`config.mk`:
```
export PLATFORM = ihp-sg13g2
export DESIGN_NAME = change_dispenser
export DESIGN_NICKNAME = d
export VERILOG_FILES = /design/src/rtl/vending_pkg.sv /design/src/rtl/coin_inventory.sv /design/src/rtl/change_dispenser.sv
export SDC_FILE = /design/constraint.sdc
export NUM_CORES = 1
export LEC_CHECK = 0
export ABC_AREA = 1
export CAP_MARGIN = 20
export CORE_MARGIN = 20
export CORE_UTILIZATION = 45
export DETAILED_ROUTE_END_ITERATION = 10
export DONT_BUFFER_PORTS = 1
export PLACE_DENSITY = 0.7
export SLEW_MARGIN = 0
export SYNTH_ARGS = -nofsm -noshare
export SYNTH_HDL_FRONTEND = slang
export SYNTH_SLANG_ARGS = --single-unit
```
`constraint.sdc`:
```
create_clock -name clk -period 4 [get_ports clk]
set_input_delay 0.8 -clock clk [delete_from_list [all_inputs] [get_ports clk]]
set_output_delay 0.8 -clock clk [all_outputs]
set_load 0.02 [all_outputs]
```
`src/rtl/vending_pkg.sv`:
```
// Coin codes, coin values and FSM encodings shared by vending_machine and change_dispenser.
package vending_pkg;
  localparam logic [1:0] COIN_NONE = 2'b00;
  localparam logic [1:0] COIN_5    = 2'b01;
  localparam logic [1:0] COIN_10   = 2'b10;
  localparam logic [1:0] COIN_20   = 2'b11;

  localparam logic [7:0] VAL_5  = 8'd5;
  localparam logic [7:0] VAL_10 = 8'd10;
  localparam logic [7:0] VAL_20 = 8'd20;

  localparam logic [2:0] ST_IDLE   = 3'd0;
  localparam logic [2:0] ST_SELECT = 3'd1;
  localparam logic [2:0] ST_EJECT  = 3'd2;
  localparam logic [2:0] ST_GAP    = 3'd3;
  localparam logic [2:0] ST_DONE   = 3'd4;
  localparam logic [2:0] ST_ERR    = 3'd5;

  function automatic logic [7:0] coin_value(input logic [1:0] c);
    case (c)
      COIN_5:  coin_value = VAL_5;
      COIN_10: coin_value = VAL_10;
      COIN_20: coin_value = VAL_20;
      default: coin_value = 8'd0;
    endcase
  endfunction
endpackage

```
`src/rtl/coin_inventory.sv`:
```
// Per-denomination coin counters (index 0 = 5, 1 = 10, 2 = 20) with one-hot decrement and refill.
module coin_inventory #(
  parameter int INV_W    = 8,
  parameter int INV_INIT = 4
) (
  input  logic             clk,
  input  logic             reset_n,
  input  logic             refill,
  input  logic [2:0]       dec,
  output logic [INV_W-1:0] cnt5,
  output logic [INV_W-1:0] cnt10,
  output logic [INV_W-1:0] cnt20,
  output logic [2:0]       empty
);
  localparam logic [INV_W-1:0] INIT = INV_W'(INV_INIT);

  logic [2:0][INV_W-1:0] cnt;

  for (genvar i = 0; i < 3; i++) begin : g_cnt
    // Guard keeps the counter from wrapping even if a decrement arrives on empty.
    always_ff @(posedge clk) begin
      if (!reset_n || refill)
        cnt[i] <= INIT;
      else if (dec[i] && cnt[i] != '0)
        cnt[i] <= cnt[i] - 1'b1;
    end
    assign empty[i] = (cnt[i] == '0);
  end

  assign cnt5  = cnt[0];
  assign cnt10 = cnt[1];
  assign cnt20 = cnt[2];
endmodule

```
`src/rtl/change_dispenser.sv`:
```
// Pays a change amount as a greedy 20/10/5 coin sequence over a valid/ready ejector handshake,
// bounded by coin inventory; reports done, sticky error and the unpaid shortfall.
module change_dispenser
  import vending_pkg::*;
#(
  parameter int INV_W      = 8,
  parameter int INV_INIT   = 4,
  parameter int GAP_CYCLES = 2
) (
  input  logic             clk,
  input  logic             reset_n,
  input  logic [7:0]       change_in,
  input  logic             change_load,
  input  logic             refill,
  input  logic             eject_ready,
  output logic             eject_valid,
  output logic [1:0]       eject_coin,
  output logic             busy,
  output logic             done,
  output logic             error,
  output logic [7:0]       shortfall,
  output logic [7:0]       remaining,
  output logic [INV_W-1:0] cnt5,
  output logic [INV_W-1:0] cnt10,
  output logic [INV_W-1:0] cnt20,
  output logic [2:0]       state_out
);
  localparam logic [7:0] GAP_LAST = 8'((GAP_CYCLES == 0) ? 0 : GAP_CYCLES - 1);

  logic [2:0] state;
  logic [7:0] gap_cnt;
  logic [1:0] pick;
  logic [2:0] dec;
  logic [2:0] empty;
  logic       accept;
  logic       inv_refill;

  // Largest coin that fits and is in stock.
  always_comb begin
    pick = COIN_NONE;
    if (remaining >= VAL_20 && !empty[2])      pick = COIN_20;
    else if (remaining >= VAL_10 && !empty[1]) pick = COIN_10;
    else if (remaining >= VAL_5 && !empty[0])  pick = COIN_5;
  end

  assign accept     = (state == ST_EJECT) && eject_ready;
  assign dec[0]     = accept && (eject_coin == COIN_5);
  assign dec[1]     = accept && (eject_coin == COIN_10);
  assign dec[2]     = accept && (eject_coin == COIN_20);
  assign inv_refill = (state == ST_IDLE) && refill && !change_load;

  coin_inventory #(.INV_W(INV_W), .INV_INIT(INV_INIT)) u_inv (
    .clk     (clk),
    .reset_n (reset_n),
    .refill  (inv_refill),
    .dec     (dec),
    .cnt5    (cnt5),
    .cnt10   (cnt10),
    .cnt20   (cnt20),
    .empty   (empty)
  );

  always_ff @(posedge clk) begin
    if (!reset_n) begin
      state      <= ST_IDLE;
      eject_coin <= COIN_NONE;
      remaining  <= 8'd0;
      error      <= 1'b0;
      shortfall  <= 8'd0;
      gap_cnt    <= 8'd0;
    end else begin
      case (state)
        ST_IDLE: if (change_load) begin
          remaining <= change_in;
          error     <= 1'b0;
          shortfall <= 8'd0;
          state     <= (change_in % 8'd5 != 8'd0) ? ST_ERR : ST_SELECT;
        end
        ST_SELECT: begin
          if (remaining == 8'd0)
            state <= ST_DONE;
          else if (pick != COIN_NONE) begin
            eject_coin <= pick;
            state      <= ST_EJECT;
          end else
            state <= ST_ERR;
        end
        ST_EJECT: if (eject_ready) begin
          remaining  <= remaining - coin_value(eject_coin);
          eject_coin <= COIN_NONE;
          gap_cnt    <= 8'd0;
          state      <= (GAP_CYCLES == 0) ? ST_SELECT : ST_GAP;
        end
        ST_GAP: begin
          if (gap_cnt == GAP_LAST) state <= ST_SELECT;
          else                     gap_cnt <= gap_cnt + 8'd1;
        end
        ST_DONE: begin
          remaining <= 8'd0;
          state     <= ST_IDLE;
        end
        ST_ERR: begin
          shortfall <= remaining;
          error     <= 1'b1;
          remaining <= 8'd0;
          state     <= ST_IDLE;
        end
        default: state <= ST_IDLE;
      endcase
    end
  end

  assign eject_valid = (state == ST_EJECT);
  assign done        = (state == ST_DONE);
  assign busy        = (state != ST_IDLE);
  assign state_out   = state;
endmodule
```
==> metrics, run 1 <==
crit path DAT between 2 and 2.5 ns; min cycle time layout approximately 2 ns; RSZ-0062 raised after global routing no; critical path's top delay family buffers and inverters; I/O pin total 62; highest clock rate between 500 and 600 MHz; initial antenna violation count 0; layout cell share with drive strength beyond 1 9.22%; post-synthesis sequential area ratio between 40% and 50%; Die H about 150 µm; CTS tree built; largest family of logic cells by synthesized area simple AND/OR/NAND/NOR gates; number of global-route vias before repair between 2000 and 3000; area share of and/or/nand/nor cells after synthesis 27.6%; cells on worst reg2reg path 9; Final Core Density ~52%; Layout area overhead 9.53%; Pre-antenna DRT Iters 4; Synth Warn # 1; XOR/XNOR share of the synthesized area 1.54%; crit-path max cell delay around 0.33 ns; Pwr Density ~250 nW/µm²; syn avg cell area 13.8 µm²; final instance area 6190 µm²; complex-gate fraction of the synthesized area between 10% and 20%; CP max-delay cell nor3_1; CP Buf/Inv Count 4; setup violators final 0; Hold Crit Class flip-flop to flip-flop; largest net degree at the start of global routing 12; Post-Syn Area 5650 µm²; final setup TNS 0 ns; Lkg Pwr approximately 370 nW; Max VDD drop about 4000 µV; most common cell after layout, fill and taps aside nand2_1; placer's final routability congestion estimate between 0.5 and 0.6; Distinct cells, synth 31; Core ar. 11800 µm²; root buf cell buf_4; Setup Crit Path Kind flip-flop to flip-flop; CTS max path bufs 2; Initial Utilization a little under half; post-synthesis mux area share 0%; Worst Tran Pin Value 0.342 ns; die footprint 23100 µm²; hold path depth 1; max-fanout violation count 0; H-tree Lvls 3; Vias between 2000 and 3000; row cnt 28; endpoints failing hold 0; maxcap violations 0; GRT Resource Usage Total under 10%; Mapped Cells a little over 400; critical path peak fanout 7; Worst slew margin 86.4%; routed length per instance around 22 µm; die boundary width 152 µm; total length of routed wires approximately 11000 µm; Via density 5.55; Worst setup EP type flip-flop; Port-buffer cells 0; cts repair resizes 0; status finished clean; CTS clk-pin slew, worst paths 0.05 ns; Antenna diodes 0; Power Total 1.56 mW; DPL Wire Length 8720 µm; Layout Nets 490; required time of the critical path 4.12 ns; fin crit share between 40% and 50%; FF+latch count, synth 54; Clock Sink Count between 50 and 60; worst-path cell chain nor3_1 -> inv_1 -> nor2_1 -> a21oi_1 -> inv_1 -> buf_1 -> buf_1 -> a21oi_1 -> nand2_1; Worst-Skew Late Latency approximately 0.24 ns; Well Taps 0; final slew viol count 0; drt initial violations 137; antenna viol nets, final 0; Residual DRC 0; most frequent cells in the layout nand2_1, a21oi_1, inv_1, dfrbpq_1, tiehi; total gr overflow 0; WP depth 9; Post-CTS Setup Inserts 0; first-pass GRT wire length 17200 µm; CTS buffer count 9; Post-CTS Hold Buffers 0; crit path launch type flip-flop; Clock Skew roughly 0.011 ns; placed cell area 6050 µm²
-- through the flow --
stage / hold WS [ns] / cells / setup WS [ns]
CTS: 0.281 / 477 / 2.03
floorplan: 0.251 / 463 / 2.11
global placement: 0.265 / 466 / 2.03
finish: 0.274 / 477 / 2.04
global route: 0.295 / 477 / 1.86
detailed placement: 0.268 / 466 / 1.94
-- cell families (layout without fill, tap and decap cells) --
family,count (synthesis),in the layout
compound gates,96,96
xor+xnor,6,6
buf+inv,71,85
flops,54,54
other cells,1,54
simple gates,182,182
-- flip-flops by register name (all words and copies together) (netlist names) --
name / count
u_inv.cnt20: 8
remaining: 8
shortfall: 8
gap_cnt: 8
eject_coin: 2
state_out: 3
u_inv.cnt5: 8
u_inv.cnt10: 8
error: 1
-- worst reg2reg max path: cells and delay by family, from the launching register on --
kind                   cells  stage delay [ns]
buffers and inverters      4             0.72
and+or+nand+nor            3             0.52
DFF                        1             0.31
AOI/OAI and AO/OA          2             0.30
-- power by group --
part	internal, mW	switching [mW]
combinational	0.152	0.307
clock	0.0846	0.115
sequential	0.810	0.0957
total	1.05	0.518
-- Yosys cell counts, drive strengths merged --
cell type / n / share of area (%)
nand2: 74 / 9.8
inv: 63 / 6.5
a21oi: 56 / 9.1
dfrbpq: 54 / 47
nor2: 50 / 7.1
o21ai: 25 / 4.0
nand3: 16 / 2.6
nand2b: 15 / 2.9
nor3: 12 / 2.1
a22oi: 10 / 1.9
buf: 8 / 1.2
xnor2: 6 / 1.5
a221oi: 4 / 1.0
and3: 4 / 0.90
nor4: 4 / 0.96
and2: 2 / 0.32
nand3b: 2 / 0.45
or2: 2 / 0.32
a21o: 1 / 0.22
nor2b: 1 / 0.16
tiehi: 1 / 0.13
-- routing by layer --
layer | vias up | wire length (µm) | track usage (%) | share of wire (%)
Metal1 | 1457 | - | - | -
Metal2 | 1148 | 5390 | 15.5 | 51
Metal3 | 44 | 4950 | 10.7 | 47
Metal4 | 0 | 236 | 0.0393 | 2.2
Metal5 | - | 0 | 0 | 0
-- final cells by class --
| class | instances | area (µm²) |
|---|---|---|
| fill | 702 | 5650 |
| clock buffer | 9 | 131 |
| clock inverter | 2 | 10.9 |
| tie | 54 | 392 |
| sequential | 54 | 2650 |
| inverter | 63 | 367 |
| timing repair buffer | 11 | 79.8 |
| multi-input combinational | 284 | 2570 |
-- final timing paths --
kind / to / slack [ns] / startpoint
worst min-delay path: gap_cnt[7]$_SDFFE_PN0P_ / 0.27 / gap_cnt[7]$_SDFFE_PN0P_
worst max-delay path: u_inv.cnt20[2]$_SDFFE_PP1P_ / 2.04 / state_out[2]$_SDFFE_PN0P_
worst min register to register: gap_cnt[7]$_SDFFE_PN0P_ / 0.27 / gap_cnt[7]$_SDFFE_PN0P_
worst max register to register: u_inv.cnt20[2]$_SDFFE_PP1P_ / 2.04 / state_out[2]$_SDFFE_PN0P_
No activity file was read; power rests on OpenSTA's default activity.
==> run 2: changes to the inputs <==
PLACE_DENSITY = 0.72   (was 0.7)
clock period = 1.7 ns   (was 4 ns; I/O delays follow)
==> metrics, run 2 (synthesis gave the netlist of run 1 again) <==
Initial Utilization 47.7% (unchanged); status finished clean; Crit. Startpoint eject_coin[0]$_SDFFE_PN0P_; global-route Metal3 utilization 10.4% (-0.28 points); CP max-delay cell dfrbpq_1; number of global-route vias before repair 2719 (-0.95%); DPL Wire Length 8980 µm (+3.1%); die footprint 23100 µm² (unchanged); routed length per instance 21.5 µm (-3.1%); crit path launch type flip-flop; Vias 2765 (+4.4%); critical path peak fanout 6 (-1); grt peak-use layer Metal2; WP depth 14 (+5); Die H 152 µm (unchanged); critical path's top delay family simple AND/OR/NAND/NOR gates; total gr overflow 0 (unchanged); Logic pwr share 34.4% (+5.0 points); Layout Nets 515 (+5.1%); cells on worst reg2reg path 14 (+5); crit path to remaining[7]$_SDFFE_PN0P_; row cnt 28 (unchanged); crit path DAT 1.69 ns (-0.40 ns); min cycle time layout 1.57 ns (-0.391 ns); final worst-path setup slack 0.128 ns (-1.91 ns); grt Metal2 use 16.1% (+0.61 points); sw frac 33.0% (-0.075 points); placer's final routability congestion estimate 0.555 (-2.4%); worst-path cell chain inv_4 -> nand2_2 -> o21ai_1 -> nand2b_2 -> o21ai_1 -> nand2b_1 -> o21ai_1 -> nand2_2 -> nand2_2 -> nor2_2 -> nand2b_2 -> nand2b_2 -> nand3_1 -> a21oi_1; CTS clk-pin slew, worst paths 0.05 ns (about the same); Reg-to-Reg End remaining[7]$_SDFFE_PN0P_; Pwr Density 589 nW/µm² (+130%); H-tree Lvls 3 (unchanged); Antenna diodes 0 (unchanged); Worst setup EP type flip-flop; Worst-Skew Late Latency 0.24 ns (about the same); first-pass GRT wire length 17000 µm (-0.88%); RSZ-0062 raised after global routing no; fin crit share 92.5% (+43 points); Port-buffer cells 0 (unchanged); Worst slew margin 87.4% (+1.1 points); most common cell after layout, fill and taps aside nand2_1; fillers 702 (unchanged); Residual DRC 0 (unchanged); Clock Sink Count 54 (unchanged); highest clock rate 636 MHz (+25%); most frequent cells in the layout nand2_1, a21oi_1, inv_1, dfrbpq_1, tiehi; Lkg Pwr 357 nW (-3.5%); I/O pin total 62 (unchanged); clock share of power 12.3% (-0.4 points); worst r2r src eject_coin[0]$_SDFFE_PN0P_; largest net degree at the start of global routing 12 (unchanged); Final Core Density 53.9% (+1.6 points); Layout area overhead 12.8%; Max VDD drop 11500 µV (+190%); GRT Resource Usage Total 6.46% (+0.043 points); Power Total 3.75 mW (+140%); maxcap violations 0 (unchanged); Worst Tran Pin Value 0.316 ns (-0.0264 ns); internal power 2.51 mW (+140%); Clock Skew 0.00541 ns (-0.00522 ns); total length of routed wires 10800 µm (+2.0%); CP Buf/Inv Count 1 (-3); layout cell share with drive strength beyond 1 9.16% (-0.061 points); required time of the critical path 1.81 ns (-2.31 ns); Pre-antenna DRT Iters 4 (unchanged); setup violators final 0 (unchanged); CTS tree built; Well Taps 0 (unchanged); antenna viol nets, final 0 (unchanged); max-fanout violation count 0 (unchanged); Seq pwr share 53.3% (-4.6 points); die boundary width 152 µm (unchanged); WHS 0.193 ns (-0.0811 ns); Via density 5.51 (-0.82%); Core ar. 11800 µm² (unchanged); root buf cell buf_4; CTS buffer count 9 (unchanged); Setup Crit Path Kind flip-flop to flip-flop; Sw Pwr 1.24 mW (+140%); Hold Crit Class input pin to flip-flop; Metal4 usage 0% (-0.039 points); final slew viol count 0 (unchanged); crit-path max cell delay 0.24 ns (-0.09 ns); worst slack, placed 0.147 ns (-1.80 ns); endpoints failing hold 0 (unchanged); final setup TNS 0 ns (unchanged); drt initial violations 93 (-32%); CTS max path bufs 2 (unchanged); Worst R2R Setup Slack 0.13 ns (-1.91 ns); initial antenna violation count 0 (unchanged)
## run 2: cell count changes in the layout (fill, tap and decap cells not counted), sizes merged
| cell | previous run | this run |
|---|---|---|
| buf | 20 | 45 |
## run 2: layout make-up
cell class,instances,area (µm²),area share [%]
clock buffer,9,131,2.05
timing repair buffer,36,265,4.15
inverter,63,367,5.75
clock inverter,2,10.9,0.171
multi-input combinational,284,2570,40.2
tie,54,392,6.15
sequential,54,2650,41.5
## run 2: worst min-delay path by stage
| stage | slack [ns] | startpoint | endpoint | cells after the start |
|---|---|---|---|---|
| after floorplan | 0.25 | gap_cnt[7]$_SDFFE_PN0P_ | gap_cnt[7]$_SDFFE_PN0P_ | 1 |
| after global placement | 0.26 | gap_cnt[7]$_SDFFE_PN0P_ | gap_cnt[7]$_SDFFE_PN0P_ | 1 |
| after detailed placement | 0.27 | gap_cnt[7]$_SDFFE_PN0P_ | gap_cnt[7]$_SDFFE_PN0P_ | 1 |
| after CTS | 0.19 | reset_n | gap_cnt[0]$_SDFFE_PN0P_ | 2 |
| after global routing | 0.17 | reset_n | gap_cnt[0]$_SDFFE_PN0P_ | 2 |
| final | 0.19 | reset_n | gap_cnt[0]$_SDFFE_PN0P_ | 2 |
## run 2: repair_timing
action                                  4_1_cts  5_1_grt
hold buffers                                  0        0
resized for setup                             0        0
setup buffers                                 0        1
endpoints found under the setup margin        0        2
## run 2: metal layers
metal | up-vias | wire, µm
Metal5 | - | 1
Metal2 | 1209 | 5550
Metal3 | 40 | 5010
Metal1 | 1514 | -
Metal4 | 2 | 224
## run 2: power by group through the flow
| stage | Combinational (mW) | Clock, mW | Sequential, mW |
|---|---|---|---|
| global route | 1.44 | 0.527 | 2.01 |
| detailed placement | 1.28 | 0 | 2.03 |
| global placement | 1.25 | 0 | 2.02 |
| finish | 1.29 | 0.463 | 2.00 |
| CTS | 1.29 | 0.487 | 2.00 |
| floorplan | 0.859 | 0 | 2.10 |
## run 2: stage by stage
stage                     instances  cell area (µm²)
final                           502             6380
after global routing            502             6380
after CTS                       501             6370
after detailed placement        490             6230
after global placement          490             6230
after floorplan                 463             6040
==> run 3: changes to the inputs <==
PLACE_DENSITY = 0.62   (was 0.72)
SETUP_SLACK_MARGIN = 0.5   (was not set)
==> metrics, run 3 (synthesis gave the netlist of run 1 again) <==
total length of routed wires 12600 µm (+17%); final instance area 7580 µm² (+19%); required time of the critical path 1.77 ns (-0.04 ns); Antenna diodes 0 (unchanged); setup violators final 0 (unchanged); Residual DRC 0 (unchanged); Metal4 usage 0% (unchanged); final setup TNS 0 ns (unchanged); Max VDD drop 8550 µV (-26%); critical path peak fanout 6 (unchanged); routed wl Metal3 5360 µm (+7.0%); maxcap violations 0 (unchanged); sw frac 33.7% (+0.71 points); CTS tree built; grt Metal2 use 18.5% (+2.4 points); Reg-to-Reg End remaining[5]$_SDFFE_PN0P_; crit path DAT 1.62 ns (-0.07 ns); Worst Hold End remaining[0]$_SDFFE_PN0P_; DPL Wire Length 8940 µm (-0.51%); most frequent cells in the layout buf_1, tiehi, nand2_1; internal power 2.86 mW (+14%); Seq pwr share 48.1% (-5.2 points); global-route Metal3 utilization 11.2% (+0.82 points); most common cell after layout, fill and taps aside buf_1; die boundary width 152 µm (unchanged); Pre-antenna DRT Iters 4 (unchanged); Worst Tran Pin Value 0.240 ns (-0.0760 ns); Pwr Density 570 nW/µm² (-3.1%); Well Taps 0 (unchanged); placer's final routability congestion estimate 0.554 (-0.34%); Port-buffer cells 0 (unchanged); final slew viol count 0 (unchanged); placed cell area 6320 µm² (+1.4%); status finished clean; die footprint 23100 µm² (unchanged); layout cell share with drive strength beyond 1 29.5% (+20 points); H-tree Lvls 3 (unchanged); worst r2r src eject_coin[0]$_SDFFE_PN0P_; CTS max path bufs 2 (unchanged); Clock Skew 0.00838 ns (+0.00298 ns); first-pass GRT wire length 19200 µm (+13%); Power Total 4.32 mW (+15%); max-fanout violation count 0 (unchanged); Via density 5.33 (-3.2%); Worst R2R Setup Slack 0.15 ns (+0.03 ns); Setup Crit Path Kind flip-flop to flip-flop; antenna viol nets, final 0 (unchanged); WL Metal2 6830 µm (+23%); hold path start reset_n; highest clock rate 647 MHz (+1.6%); Logic pwr share 40.2% (+5.8 points); Hold Crit Class input pin to flip-flop; Clock Sink Count 54 (unchanged); clock share of power 11.7% (-0.6 points); largest net degree at the start of global routing 12 (unchanged); fin crit share 91.0% (-1.5 points); I/O pin total 62 (unchanged); hold path depth 2 (unchanged); Metal4 WL 387 µm (+73%); Worst-Skew Late Latency 0.24 ns (about the same); crit path launch type flip-flop; number of global-route vias before repair 3012 (+11%); routed length per instance 21.5 µm (about the same); Initial Utilization 47.7% (unchanged); min cycle time layout 1.55 ns (-0.0255 ns); GRT Resource Usage Total 7.21% (+0.75 points); Worst setup EP type flip-flop; initial antenna violation count 0 (unchanged); Worst slew margin 90.4% (+3.0 points); CTS buffer count 9 (unchanged); RSZ-0062 raised after global routing yes; total gr overflow 0 (unchanged); drt initial violations 155 (+67%); Vias 3130 (+13%); grt peak-use layer Metal2; row cnt 28 (unchanged); Lkg Pwr 303 nW (-15%); cells on worst reg2reg path 13 (-1); Core ar. 11800 µm² (unchanged); Die H 152 µm (unchanged); root buf cell buf_4; fillers 631 (-10%); CTS clk-pin slew, worst paths 0.06 ns (about the same); endpoints failing hold 0 (unchanged); Sw Pwr 1.46 mW (+18%); Layout area overhead 34.1%; Layout Nets 596 (+16%); Post-CTS Hold Buffers 0 (unchanged)
run 3: cell types whose count changed in the layout (fill, tap and decap cells not counted), sizes merged:
| cell | previous run | this run |
|---|---|---|
| buf | 45 | 130 |
run 3: through the flow:
step | util [%] | setup slack [ns] | std cells | hold slack [ns]
floorplan | - | 0.274 | 463 | 0.251
global placement | 53.4 | 0.190 | 479 | 0.267
detailed placement | 53.4 | 0.130 | 479 | 0.266
CTS | 60.8 | 0.201 | 564 | 0.184
global route | 64.0 | 0.0331 | 587 | 0.176
finish | 64.0 | 0.154 | 587 | 0.191
run 3: area by class of cell:
class | count | area [µm²] | share of cell area, %
clock inverters | 2 | 10.9 | 0.144
repair buffers | 117 | 996 | 13.1
flip-flops and latches | 54 | 2670 | 35.3
clock buffers | 13 | 160 | 2.11
tie cells | 54 | 392 | 5.17
multi-input cells | 284 | 2910 | 38.5
inverters | 63 | 432 | 5.70
run 3: worst max-delay path by stage:
stage / from / endpoint / slack (ns) / depth (start not counted)
after global routing: eject_coin[0]$_SDFFE_PN0P_ / remaining[5]$_SDFFE_PN0P_ / 0.03 / 13
final: eject_coin[0]$_SDFFE_PN0P_ / remaining[5]$_SDFFE_PN0P_ / 0.15 / 13
after CTS: eject_coin[0]$_SDFFE_PN0P_ / remaining[5]$_SDFFE_PN0P_ / 0.20 / 12
after global placement: change_in[5] / state_out[2]$_SDFFE_PN0P_ / 0.19 / 14
after floorplan: change_in[5] / state_out[2]$_SDFFE_PN0P_ / 0.27 / 14
after detailed placement: change_in[4] / state_out[2]$_SDFFE_PN0P_ / 0.13 / 13
run 3: timing repair:
item,4_1_cts,5_1_grt
setup endpoints to repair,43,47
pin swaps,22,30
cloned,0,0
setup buffers,70,23
gates resized for setup,46,48
run 3: critical path, stage by stage (launching register included):
cell	delay [ns]
dfrbpq_2	0.27
inv_4	0.04
nand2_2	0.05
inv_2	0.04
nor2_1	0.07
nand2b_2	0.11
o21ai_1	0.07
nand2b_1	0.12
o21ai_1	0.10
nand2_2	0.09
buf_1	0.08
a21oi_1	0.07
o21ai_1	0.09
a221oi_1	0.18
run 3: metal layers:
metal   share of wire [%]  vias to the layer above
Metal1                  -                     1682
Metal4                3.1                        4
Metal5               0.29                        -
Metal3                 42                       62
Metal2                 54                     1382
run 3: power by group through the flow:
| stage | Clock (mW) | Sequential (mW) | Combinational [mW] |
|---|---|---|---|
| floorplan | 0 | 2.11 | 0.879 |
| global placement | 0 | 2.10 | 1.20 |
| detailed placement | 0 | 2.10 | 1.22 |
| CTS | 0.525 | 2.08 | 1.54 |
| global route | 0.569 | 2.10 | 1.90 |
| finish | 0.504 | 2.08 | 1.74 |
